--- src/rtl/lsu_ctrl.sv ---
// Load/store unit controller: checks size/alignment of the MW-stage access, issues one
// bus transaction per legal access, waits for mem_ack with a timeout, and extends load data.
module lsu_ctrl #(
  parameter int unsigned TIMEOUT = 16
) (
  input  logic        clk,
  input  logic        reset,
  input  logic        rd_en_MW,
  input  logic        wr_en_MW,
  input  logic [2:0]  size_MW,
  input  logic [31:0] addr_MW,
  input  logic [31:0] wdata_MW,
  output logic        mem_req,
  output logic        mem_we,
  output logic [31:0] mem_addr,
  output logic [3:0]  mem_be,
  output logic [31:0] mem_wdata,
  input  logic        mem_ack,
  input  logic [31:0] mem_rdata,
  output logic        stall,
  output logic [31:0] load_data,
  output logic        misalign,
  output logic        bus_err
);

  typedef enum logic [1:0] {IDLE, BUSY, DONE} state_t;

  state_t      state;
  logic [7:0]  wait_cnt;
  logic [2:0]  size_q;
  logic [1:0]  lo_q;

  logic        size_ok;
  logic        aligned;
  logic        legal;
  logic [3:0]  be_c;
  logic [31:0] wdata_c;
  logic [7:0]  byte_sel;
  logic [15:0] half_sel;
  logic [31:0] load_ext;

  // NOTE: every signal gets a default before the case so no path leaves it unassigned (no latches).
  always_comb begin
    size_ok = 1'b0;
    aligned = 1'b0;
    be_c    = 4'b0000;
    wdata_c = wdata_MW;
    case (size_MW)
      3'b000, 3'b100: begin
        size_ok = (size_MW[2] == 1'b0) || !wr_en_MW;
        aligned = 1'b1;
        be_c    = 4'b0001 << addr_MW[1:0];
        wdata_c = {4{wdata_MW[7:0]}};
      end
      3'b001, 3'b101: begin
        size_ok = (size_MW[2] == 1'b0) || !wr_en_MW;
        aligned = !addr_MW[0];
        be_c    = 4'b0011 << {addr_MW[1], 1'b0};
        wdata_c = {2{wdata_MW[15:0]}};
      end
      3'b010: begin
        size_ok = 1'b1;
        aligned = (addr_MW[1:0] == 2'b00);
        be_c    = 4'b1111;
        wdata_c = wdata_MW;
      end
      default: size_ok = 1'b0;
    endcase
    legal = (rd_en_MW ^ wr_en_MW) && size_ok && aligned;
  end

  // Reset gates these so the pipeline is never frozen or trapped while held in reset.
  assign misalign = reset && (state == IDLE) && (rd_en_MW || wr_en_MW) && !legal;
  assign stall    = reset && (((state == IDLE) && legal) || (state == BUSY));

  always_comb begin
    case (lo_q)
      2'd1:    byte_sel = mem_rdata[15:8];
      2'd2:    byte_sel = mem_rdata[23:16];
      2'd3:    byte_sel = mem_rdata[31:24];
      default: byte_sel = mem_rdata[7:0];
    endcase
    half_sel = lo_q[1] ? mem_rdata[31:16] : mem_rdata[15:0];
    case (size_q)
      3'b000:  load_ext = {{24{byte_sel[7]}}, byte_sel};
      3'b100:  load_ext = {24'h0, byte_sel};
      3'b001:  load_ext = {{16{half_sel[15]}}, half_sel};
      3'b101:  load_ext = {16'h0, half_sel};
      default: load_ext = mem_rdata;
    endcase
  end

  // NOTE: sequential state uses non-blocking assignments so all registers update from pre-edge values.
  always_ff @(posedge clk or negedge reset) begin
    if (!reset) begin
      state     <= IDLE;
      wait_cnt  <= 8'd0;
      size_q    <= 3'b000;
      lo_q      <= 2'b00;
      mem_req   <= 1'b0;
      mem_we    <= 1'b0;
      mem_addr  <= 32'h0;
      mem_be    <= 4'b0000;
      mem_wdata <= 32'h0;
      load_data <= 32'h0;
      bus_err   <= 1'b0;
    end else begin
      bus_err <= 1'b0;
      case (state)
        IDLE: begin
          if (legal) begin
            state     <= BUSY;
            wait_cnt  <= 8'd0;
            mem_req   <= 1'b1;
            mem_we    <= wr_en_MW;
            mem_addr  <= {addr_MW[31:2], 2'b00};
            mem_be    <= be_c;
            mem_wdata <= wdata_c;
            size_q    <= size_MW;
            lo_q      <= addr_MW[1:0];
          end
        end
        BUSY: begin
          if (mem_ack) begin
            state   <= DONE;
            mem_req <= 1'b0;
            if (!mem_we) load_data <= load_ext;
          end else if (wait_cnt == 8'(TIMEOUT - 1)) begin
            state   <= DONE;
            mem_req <= 1'b0;
            bus_err <= 1'b1;
          end else begin
            wait_cnt <= wait_cnt + 8'd1;
          end
        end
        DONE:    state <= IDLE;
        default: state <= IDLE;
      endcase
    end
  end

endmodule
--- config.mk ---
export PLATFORM = ihp-sg13g2
export DESIGN_NAME = lsu_ctrl
export DESIGN_NICKNAME = d
export VERILOG_FILES = /design/src/rtl/lsu_ctrl.sv
export SDC_FILE = /design/constraint.sdc
export NUM_CORES = 1
export LEC_CHECK = 0
export ABC_CLOCK_PERIOD_IN_PS = 1300
export BUFFER_PORTS_ARGS = -buffer_cell sg13g2_buf_2
export CAP_MARGIN = 25
export CORE_MARGIN = 20
export CORE_UTILIZATION = 45
export CTS_BUF_LIST = sg13g2_buf_16
export CTS_CLUSTER_DIAMETER = 50
export DETAILED_ROUTE_END_ITERATION = 12
export PLACE_DENSITY = 0.84
export RECOVER_POWER = 25
export SLEW_MARGIN = 20
export SYNTH_ARGS = -nofsm -noshare
export SYNTH_HDL_FRONTEND = slang
export SYNTH_SLANG_ARGS = --single-unit
export TNS_END_PERCENT = 1
--- constraint.sdc ---
create_clock -name clk -period 1.3 [get_ports clk]
set_input_delay 0 -clock clk [delete_from_list [all_inputs] [get_ports clk]]
set_output_delay 0 -clock clk [all_outputs]
set_load 0.05 [all_outputs]
==> results of run 1 <==
[power groups by stage]
stage	logic (W)	clock network, W	registers [W]
floorplan	0.00143	0	0.00920
global placement	0.00494	0	0.00723
detailed placement	0.00506	0	0.00725
CTS	0.00520	0.00724	0.00727
global route	0.00552	0.00747	0.00739
finish	0.00530	0.00722	0.00730
[final timing paths]
| path | startpoint | end | depth (start not counted) |
|---|---|---|---|
| setup / recovery | addr_MW[1] | stall | 7 |
| max in group asynchronous | reset | mem_addr[6]$_DFFE_PN0P_ | 3 |
| setup reg to reg | lo_q[1]$_DFFE_PN0P_ | load_data[5]$_DFFE_PN0P_ | 4 |
| hold / removal | wdata_MW[29] | mem_wdata[29]$_DFFE_PN0P_ | 4 |
| hold reg to reg | load_data[3]$_DFFE_PN0P_ | load_data[3]$_DFFE_PN0P_ | 2 |
| min in group asynchronous | reset | state[0]$_DFFE_PN0P_ | 2 |
[per-stage QoR]
step / power, W / worst slack, ps
final: 0.01981 / 54.69
after global routing: 0.02039 / -34.26
after CTS: 0.01971 / 34.77
after detailed placement: 0.01231 / 60.14
after global placement: 0.01217 / 146.5
after floorplan: 0.01063 / 248.2
[kinds of logic (layout without fill, tap and decap cells)]
group | after synthesis | count (layout) | synth area share, %
xor gates and xnor gates | 2 | 2 | 0.2821
other | 1 | 2 | 0.07052
muxes | 91 | 91 | 16.43
DFF | 116 | 116 | 55.22
and+or+nand+nor | 114 | 114 | 9.855
buffers and inverters | 71 | 443 | 7.122
AOI/OAI and AO/OA | 104 | 104 | 11.02
[flip-flops by register name, indices dropped and copies added, names as in the netlist, 2 cells and up]
register	count
mem_addr	30
size_q	3
lo_q	2
load_data	32
state	2
wait_cnt	8
mem_be	4
mem_wdata	32
[critical path: stages]
cell and delay, ps:
dlygate4sd3_1 380, buf_2 120, a22oi_1 140, nand3_1 180
buf_1 170, a21oi_1 80, buf_2 160
[layout by cell type (no fill, tap or decap), types with 3 or more instances in the layout]
cell           netlist  final
dlygate4sd3_1        0     76
o21ai_1             25     25
nor2_1              10     10
nand2_1             38     38
and3_1               8      8
buf_16               4     49
a21o_1              17     17
inv_1               34     46
nand3_1              3      3
a21oi_1             14     14
buf_1               22     59
dfrbpq_1           116    116
or2_1                4      4
buf_4                1      4
a221oi_1            10     10
and2_1               9      9
nand4_1              3      3
nand2b_1             4      4
nor3_1               6      6
buf_2                3    207
nor2b_1             22     21
mux2_1              89     89
a22oi_1             36     36
[layer usage]
metal / routed length, um / vias up / global-route usage, % / part of all wire [%]
Metal4: 1536 / 0 / 0.8380 / 5.1
Metal3: 13000 / 226 / 15.75 / 43
Metal1: - / 2594 / - / -
Metal5: 0 / - / 0 / 0
Metal2: 15440 / 2609 / 28.28 / 52
[area by class of cell]
class | count | area share [%]
clock buffers | 49 | 14.16
clock inverters | 12 | 0.4161
inverters | 34 | 1.179
multi-input cells | 311 | 24.68
flip-flops and latches | 116 | 36.20
tie cells | 2 | 0.09247
repair buffers | 348 | 23.27
[repair_timing]
action                                  in CTS  in global routing
endpoints found under the hold margin       77                  0
endpoints found under the setup margin       0                 13
hold buffers                                76                  0
gates resized for setup                      0                  1
setup buffers                                0                  1
==> qor.csv, run 1 <==
stage,metric,value,unit
power,pwr dens,1262,nW/um2
setup_path,WS Path Type,input pin to output pin,
power,Int Pwr,0.01397,W
sta,max-fanout violation count,1,
yosys,Synthesis Warnings,1,
sta,final period utilization,95.79,%
power,clock share of power,36.4,%
clocking,CTS tree,built,
global_routing,grt ovf,0,
clocking,Max Buffers Root-to-Sink,3,
power,worst vdd ir,11.06,mV
drt,DRT iter0 DRCs,263,
global_routing,vias in the first global route,5475,
drt,DR vias,5429,
hold_path,Hold Crit Class,input pin to flip-flop,
finish,fin cells,872,
power,Comb power frac,26.7,%
clocking,later-pin clock latency in the skew report,280,ps
finish,Multi-input gate area,3874,um2
drt,Post-Route WL,29980,um
yosys,Yosys top cell by area,dfrbpq_1,
setup_path,Critical Path Fanout Max,6,
yosys,Commonest cells post-synth,"dfrbpq_1 (116), mux2_1 (89), nand2_1 (38)",
drt,drt wl/cell,34.38,um
yosys,register area share after synthesis,55.22,%
power,Flop pwr share,36.9,%
yosys,area share of the largest cell type after synthesis,55.22,%
clocking,CTS HTree Levels,5,
setup_path,CP endpoint kind,output pin,
finish,post-route cell area,15700,um2
sta,max-slew violations,0,
drt,via/cell ratio,6.226,
drt,TritonRoute pass-1 iters,5,
yosys,Mapped Area,10290,um2
finish,fillers,861,
clocking,CTS root buffer,buf_16,
sta,count of final setup violators,0,
yosys,most common cell in the netlist,dfrbpq_1,
floorplanning,Die Height,191.2,um
power,sw frac,29.50,%
sta,Worst-Margin Slew,347.8,ps
clocking,Num CTS Buffers,49,
global_routing,largest net degree at the start of global routing,17,
finish,Layout Utilization,70.64,%
global_routing,global-route wire length before repair,43760,um
placement,dpl cells,734,
placement,IO Port Bufs,206,
setup_path,worst path arrival time,1250,ps
global_routing,initial antenna violation count,0,
floorplanning,Tapcells,0,
yosys,ys flop type,dfrbpq_1,
sta,Worst slew margin,86.13,%
finish,FF+latch area,5683,um2
floorplanning,Core ar.,22220,um2
power,P_leak,593.7,nW
floorplanning,Starting Density,46.33,%
placement,Final Wtd Congestion,0.6217,
power,Net Sw Power,0.005845,W
status,failing checks,fanout limit,
yosys,Post-Syn Instances,499,
placement,post-detail-place hpwl,19930,um
run,max-cap check violation count,0,
sta,total negative slack,0,ps
setup_path,r2r setup slk,100,ps
placement,DP Area,12150,um2
finish,layout cell share with drive strength beyond 1,30.50,%
floorplanning,num ports,209,
floorplanning,Die Area,36570,um2
floorplanning,die width,191.2,um
drt,Routed Antenna Nets,0,
setup_path,Worst EP required,1300,ps
clocking,clk sinks,116,
sta,worst hold slack,16.06,ps
finish,Layout area overhead,52.49,%
yosys,#FFs+latches synth,116,
finish,layout net count,966,
sta,FMAX,803.0,MHz
yosys,Yosys cell types,31,
drt,# DRC,0,
sta,RSZ-0062 raised after global routing,true,
yosys,synth top area cells,"dfrbpq_1 (55%), mux2_1 (16%), a22oi_1 (3.8%), nand2_1 (2.7%), o21ai_1 (2.2%)",
sta,post-route minimum period,1245,ps
sta,Final Hold Fails,0,
yosys,Mean Syn Cell Area,20.63,um2
floorplanning,# rows,39,
status,status,finished with violations,
finish,# diodes,0,
setup_path,startpoint type of the worst setup path,input pin,
clocking,Clock transition at path regs,20,ps
sta,Worst Skew,11.33,ps
global_routing,overall global routing resource usage,10.82,%
Note: power is estimated with default switching activity, not from simulation.
==> run 2, diff against run 1 <==
--- a/config.mk
+++ b/config.mk
@@ -5,7 +5,7 @@
 export SDC_FILE = /design/constraint.sdc
 export NUM_CORES = 1
 export LEC_CHECK = 0
-export ABC_CLOCK_PERIOD_IN_PS = 1300
+export ABC_CLOCK_PERIOD_IN_PS = 1080
 export BUFFER_PORTS_ARGS = -buffer_cell sg13g2_buf_2
 export CAP_MARGIN = 25
 export CORE_MARGIN = 20
@@ -13,7 +13,7 @@
 export CTS_BUF_LIST = sg13g2_buf_16
 export CTS_CLUSTER_DIAMETER = 50
 export DETAILED_ROUTE_END_ITERATION = 12
-export PLACE_DENSITY = 0.84
+export PLACE_DENSITY = 0.87
 export RECOVER_POWER = 25
 export SLEW_MARGIN = 20
 export SYNTH_ARGS = -nofsm -noshare
==> constraint.sdc (replaced) <==
create_clock -name clk -period 1.08 [get_ports clk]
set_input_delay 0 -clock clk [delete_from_list [all_inputs] [get_ports clk]]
set_output_delay 0 -clock clk [all_outputs]
set_load 0.05 [all_outputs]
==> run 2 against run 1 <==
The flow finishes with violations (fanout limit, setup timing). Clock power up 23%. Routed wire length rose by 16%. Sequential cell count unchanged. Die area did not move. Clock-buffer cell count is the same. Cell area is 1.5% higher. Sequential share of layout area down 0.50 points. Setup slack worse by 91 ps. Hold slack better by 2.4 ps. Highest routed layer is now Metal5.
==> qor.csv, run 2 (synthesized netlist as in run 1, its figures left out) <==
stage,metric,value,unit
setup_path,r2r setup slk,10,ps
finish,post-route cell area,15930,um2
sta,RSZ-0062 raised after global routing,true,
sta,FMAX,895.4,MHz
setup_path,CP top delay family,buffers and inverters,
sta,final period utilization,103.4,%
setup_path,Slowest cell on crit path,dfrbpq_2,
global_routing,overall global routing resource usage,12.31,%
setup_path,Critical Path Max Stage Delay,200,ps
finish,"most common cell after layout, fill and taps aside",buf_2,
placement,post-detail-place hpwl,20070,um
clocking,clk sinks,116,
run,max-cap check violation count,0,
clocking,later-pin clock latency in the skew report,280,ps
setup_path,WS Path Type,flip-flop to output pin,
sta,count of final setup violators,1,
power,clock share of power,36.8,%
sta,Worst Skew,9.145,ps
clocking,CTS HTree Levels,5,
global_routing,vias in the first global route,5819,
drt,wire length on Metal2,17690,um
power,worst vdd ir,18.92,mV
floorplanning,num ports,209,
sta,worst hold slack,18.42,ps
power,P_leak,580.5,nW
global_routing,grt ovf,0,
finish,Layout area overhead,54.77,%
global_routing,largest net degree at the start of global routing,17,
sta,max-fanout violation count,1,
finish,# diodes,0,
sta,max-slew violations,0,
sta,Worst slew margin,87.21,%
sta,Setup WS post-layout,-36.78,ps
floorplanning,# rows,39,
clocking,Clock transition at path regs,20,ps
power,sw frac,30.60,%
floorplanning,die width,191.2,um
placement,dpl cells,750,
drt,DR vias,5854,
power,Int Pwr,0.01673,W
power,Comb power frac,26.6,%
hold_path,Hold Crit Class,input pin to flip-flop,
drt,Routed Antenna Nets,0,
placement,DP Area,12370,um2
clocking,CTS tree,built,
placement,Final Wtd Congestion,0.6267,
finish,fin cells,893,
setup_path,worst path arrival time,1120,ps
status,failing checks,"fanout limit, setup timing",
global_routing,global-route wire length before repair,48740,um
setup_path,CP Cell Sequence,nor2_2 > buf_1 > nand3_1 > a21oi_1 > buf_8,
setup_path,count of buffer and inverter cells on the critical path,2,
floorplanning,Starting Density,46.33,%
drt,DR WL Metal3,14240,um
setup_path,Worst EP required,1080,ps
clocking,Num CTS Buffers,49,
drt,TritonRoute pass-1 iters,4,
sta,Final Hold Fails,0,
setup_path,Critical Path Fanout Max,3,
floorplanning,Core ar.,22220,um2
setup_path,CP endpoint kind,output pin,
finish,layout net count,987,
sta,total negative slack,-36.78,ps
drt,# DRC,0,
finish,highest-count cells in the layout ignoring fill and taps,"buf_2 (158), buf_1 (119), dfrbpq_1 (113)",
floorplanning,Tapcells,0,
floorplanning,Die Height,191.2,um
finish,Top Registers,"load_data (32), mem_wdata (32), mem_addr (30)",
sta,post-route minimum period,1117,ps
global_routing,initial antenna violation count,0,
setup_path,startpoint type of the worst setup path,flip-flop,
clocking,CTS root buffer,buf_16,
drt,DRT iter0 DRCs,595,
drt,Metal4 WL post-DR,2666,um
power,pwr dens,1513,nW/um2
power,Net Sw Power,0.007374,W
power,Flop pwr share,36.6,%
clocking,Max Buffers Root-to-Sink,3,
placement,dpl ws,-49.70,ps
drt,drt wl/cell,38.80,um
drt,Post-Route WL,34650,um
drt,via/cell ratio,6.555,
status,status,finished with violations,
placement,IO Port Bufs,206,
finish,layout cell share with drive strength beyond 1,26.20,%
floorplanning,Die Area,36570,um2
sta,Worst-Margin Slew,320.8,ps
[run 2: cell count changes in the layout (fill, tap and decap cells not counted)]
cell and delta:
buf_1 +60, buf_2 -49, buf_8 +9, dfrbpq_1 -3, dfrbpq_2 +3, nor2_1 -3
nor2_2 +3, buf_4 +2, a21oi_1 -1, a21oi_2 +1, dlygate4sd3_1 -1, nor2b_1 +1
nor2b_2 -1
[run 2: power by group through the flow]
stage	clock network [W]	registers [W]	logic (W)
final	0.00886	0.00882	0.00642
after global routing	0.00908	0.00893	0.00672
after CTS	0.00879	0.00871	0.00638
after detailed placement	0	0.00872	0.00616
after global placement	0	0.00868	0.00606
after floorplan	0	0.0111	0.00172
[run 2: layout make-up]
| class | count | area, um2 |
|---|---|---|
| sequential | 116 | 5688 |
| timing repair buffer | 369 | 3868 |
| clock buffer | 49 | 2223 |
| fill | 862 | 6289 |
| inverter | 34 | 185.1 |
| multi-input combinational | 311 | 3886 |
| tie | 2 | 14.52 |
| clock inverter | 12 | 65.32 |
[run 2: path summary, 6_finish.rpt]
path | depth (start not counted) | from | end
hold / removal | 4 | wdata_MW[27] | mem_wdata[27]$_DFFE_PN0P_
setup reg to reg | 6 | state[0]$_DFFE_PN0P_ | load_data[1]$_DFFE_PN0P_
hold reg to reg | 2 | load_data[15]$_DFFE_PN0P_ | load_data[15]$_DFFE_PN0P_
max in group asynchronous | 4 | reset | mem_wdata[20]$_DFFE_PN0P_
setup / recovery | 5 | state[1]$_DFFE_PN0P_ | misalign
min in group asynchronous | 2 | reset | wait_cnt[3]$_DFFE_PN0P_
[run 2: what timing repair did]
action	CTS	global route
setup endpoints to repair	1	71
resized for setup	4	25
hold buffers	75	0
setup buffers	1	6
pin swaps	0	3
endpoints found under the hold margin	75	0
[run 2: per-stage QoR]
| step | util, % | total power (W) |
|---|---|---|
| after global routing | 71.70 | 0.02473 |
| after global placement | 55.65 | 0.01474 |
| after floorplan | - | 0.01279 |
| final | 71.70 | 0.02410 |
| after CTS | 71.60 | 0.02388 |
| after detailed placement | 55.65 | 0.01488 |
[run 2: layer usage]
layer	global-route usage (%)	share of wire (%)
Metal5	0	0.13
Metal4	1.047	7.7
Metal3	17.36	41
Metal2	32.82	51
[run 2: worst register-to-register path: cells and delay by family, from the launching register on]
kind / cells / stage delay (ps)
flops: 1 / 200
buf+inv: 3 / 320
simple gates: 2 / 220
compound gates: 1 / 160
==> run 3, diff against run 2 <==
--- a/config.mk
+++ b/config.mk
@@ -5,6 +5,7 @@
 export SDC_FILE = /design/constraint.sdc
 export NUM_CORES = 1
 export LEC_CHECK = 0
+export ABC_AREA = 1
 export ABC_CLOCK_PERIOD_IN_PS = 1080
 export BUFFER_PORTS_ARGS = -buffer_cell sg13g2_buf_2
 export CAP_MARGIN = 25
@@ -13,7 +14,7 @@
 export CTS_BUF_LIST = sg13g2_buf_16
 export CTS_CLUSTER_DIAMETER = 50
 export DETAILED_ROUTE_END_ITERATION = 12
-export PLACE_DENSITY = 0.87
+export PLACE_DENSITY = 0.88
 export RECOVER_POWER = 25
 export SLEW_MARGIN = 20
 export SYNTH_ARGS = -nofsm -noshare
==> run 3 against run 2 <==
The run still ends with fanout limit, setup timing unresolved. Sequential cell count stayed put. Cell count increased by 10%. Power decreased by 3.4%. Combinational power shrank 7.2%. Clock-buffer cell count is the same. Via count up 4.2%. Critical endpoint is now mem_wdata[20]$_DFFE_PN0P_. Largest cell class unchanged.
==> qor.csv, run 3 <==
stage,metric,value,unit
finish,layout net count,1076,
sta,post-route minimum period,1093,ps
yosys,ys flop type,dfrbpq_1,
clocking,CTS root buffer,buf_16,
clocking,Num CTS Buffers,49,
placement,IO Port Bufs,206,
floorplanning,num ports,209,
placement,post-detail-place hpwl,19880,um
floorplanning,# rows,38,
setup_path,WS Path Type,flip-flop to flip-flop,
setup_path,CP top delay family,buffers and inverters,
global_routing,global-route wire length before repair,47870,um
power,pwr dens,1426,nW/um2
drt,TritonRoute pass-1 iters,4,
power,worst vdd ir,35.49,mV
floorplanning,Die Area,35230,um2
status,status,finished with violations,
hold_path,hold wc startpoint,size_MW[0],
finish,post-route cell area,16330,um2
sta,max-fanout violation count,1,
yosys,Yosys top cell by area,dfrbpq_1,
sta,total negative slack,-17.45,ps
floorplanning,die width,187.7,um
global_routing,overall global routing resource usage,12.16,%
finish,highest-count cells in the layout ignoring fill and taps,"buf_2 (179), dfrbpq_1 (111), dlygate4sd3_1 (101)",
setup_path,Critical Path Fanout Max,8,
global_routing,largest net degree at the start of global routing,17,
sta,FMAX,914.8,MHz
sta,Final Hold Fails,0,
setup_path,CP Cell Sequence,nor2_2 > nand4_1 > buf_4 > buf_4 > buf_4 > buf_2 > a21oi_1 > a21oi_1,
finish,Top Registers,"load_data (32), mem_wdata (32), mem_addr (30)",
drt,drt wl/cell,33.88,um
clocking,Max Buffers Root-to-Sink,3,
setup_path,CP endpoint kind,flip-flop,
placement,DP Area,12150,um2
setup_path,worst path arrival time,1240,ps
clocking,CTS tree,built,
clocking,clk sinks,116,
floorplanning,Core ar.,21170,um2
sta,max-slew violations,0,
drt,via/cell ratio,6.214,
floorplanning,Tapcells,0,
global_routing,initial antenna violation count,0,
setup_path,Worst EP required,1230,ps
status,failing checks,"fanout limit, setup timing",
setup_path,Critical Path Max Stage Delay,170,ps
sta,count of final setup violators,2,
finish,"most common cell after layout, fill and taps aside",buf_2,
yosys,Mean Syn Cell Area,17.88,um2
drt,DR vias,6102,
yosys,Synthesis Warnings,1,
yosys,area share of the largest cell type after synthesis,57.89,%
yosys,Mapped Area,9818,um2
drt,Routed Antenna Nets,0,
hold_path,Hold Crit Class,input pin to flip-flop,
clocking,later-pin clock latency in the skew report,280,ps
yosys,most common cell in the netlist,dfrbpq_1,
drt,DRT iter0 DRCs,574,
setup_path,Slowest cell on crit path,dfrbpq_1,
setup_path,source of the worst register-to-register timing path,state[0]$_DFFE_PN0P_,
finish,Layout Utilization,77.13,%
setup_path,Most Frequent Cell on Critical Path,buf_4,
run,max-cap check violation count,0,
setup_path,startpoint type of the worst setup path,flip-flop,
sta,Worst-Margin Slew,279.3,ps
floorplanning,Die Height,187.7,um
finish,# diodes,0,
sta,Worst Skew,5.951,ps
floorplanning,Starting Density,46.38,%
sta,RSZ-0062 raised after global routing,true,
drt,Post-Route WL,33270,um
sta,Worst slew margin,88.86,%
placement,Final Wtd Congestion,0.6501,
yosys,Commonest cells post-synth,"dfrbpq_1 (116), a21oi_1 (74), nand2_1 (60)",
global_routing,vias in the first global route,6010,
power,P_leak,510.7,nW
drt,# DRC,0,
finish,layout cell share with drive strength beyond 1,29.33,%
yosys,#FFs+latches synth,116,
sta,final period utilization,101.2,%
clocking,CTS HTree Levels,5,
setup_path,CP Launch Point,state[0]$_DFFE_PN0P_,
finish,Layout area overhead,66.29,%
yosys,Yosys cell types,26,
yosys,synth top area cells,"dfrbpq_1 (58%), a21oi_1 (6.8%), mux2_1 (6.8%), nand2_1 (4.4%), o21ai_1 (3.6%)",
yosys,register area share after synthesis,57.89,%
clocking,Clock transition at path regs,20,ps
sta,Setup WS post-layout,-13.12,ps
yosys,Post-Syn Instances,549,
global_routing,grt ovf,0,
setup_path,count of buffer and inverter cells on the critical path,4,
[run 3: metal layers]
layer / wire, um / GRT usage (%)
Metal2: 17150 / 31.45
Metal3: 13700 / 17.70
Metal4: 2397 / 1.261
Metal5: 17 / 0
[run 3: cells by family after synthesis]
logic type / count (synthesis) / synth area share (%)
DFF: 116 / 57.89
AOI/OAI and AO/OA: 151 / 15.24
buffers and inverters: 82 / 6.728
muxes: 37 / 6.839
other: 1 / 0.07393
and+or+nand+nor: 162 / 13.23
[run 3: final cells by class]
type / count / area, um2
Inverter: 47 / 266.7
Timing Repair Buffer: 406 / 4534
Sequential cell: 116 / 5692
Clock buffer: 49 / 2223
Fill cell: 725 / 4841
Multi-Input combinational cell: 350 / 3531
Clock inverter: 12 / 65.32
Tie cell: 2 / 14.52
[run 3: timing repair]
item | 4_1_cts | 5_1_grt
endpoints found under the setup margin | 32 | 117
setup buffers | 5 | 2
resized for setup | 21 | 48
hold buffers | 101 | 0
pin swaps | 2 | 9
hold endpoints to repair | 103 | 0
[run 3: power by group]
part | internal [W] | switching (W)
Clock | 0.00659 | 0.00218
Sequential | 0.00790 | 0.000656
Combinational | 0.00180 | 0.00416
[run 3: worst register-to-register path: cells and delay by family (launching register included)]
kind,cells,stage delay [ps]
AO/OA/AOI/OAI,2,190
flip-flops,1,170
AND/OR/NAND/NOR,2,200
buffers and inverters,4,410
[run 3: final timing paths]
check	endpoint	slack, ps	cells after the start
worst max-delay path	mem_wdata[20]$_DFFE_PN0P_	-10	8
worst min-delay path	size_q[0]$_DFFE_PN0P_	20	4
worst max register to register	mem_wdata[20]$_DFFE_PN0P_	-10	8
worst min register to register	mem_wdata[24]$_DFFE_PN0P_	290	2
max in group asynchronous	mem_addr[5]$_DFFE_PN0P_	110	5
min in group asynchronous	state[1]$_DFFE_PN0P_	370	2
[run 3: metrics by stage]
step	hold slack (ps)	total power (W)	instances	setup slack [ps]
floorplan	97.01	0.01203	550	-2.073
global placement	175.3	0.01388	812	25.02
detailed placement	176.8	0.01399	813	-33.52
CTS	2.754	0.02307	980	-26.53
global route	40.39	0.02393	982	-94.41
finish	21.32	0.02328	982	-13.12
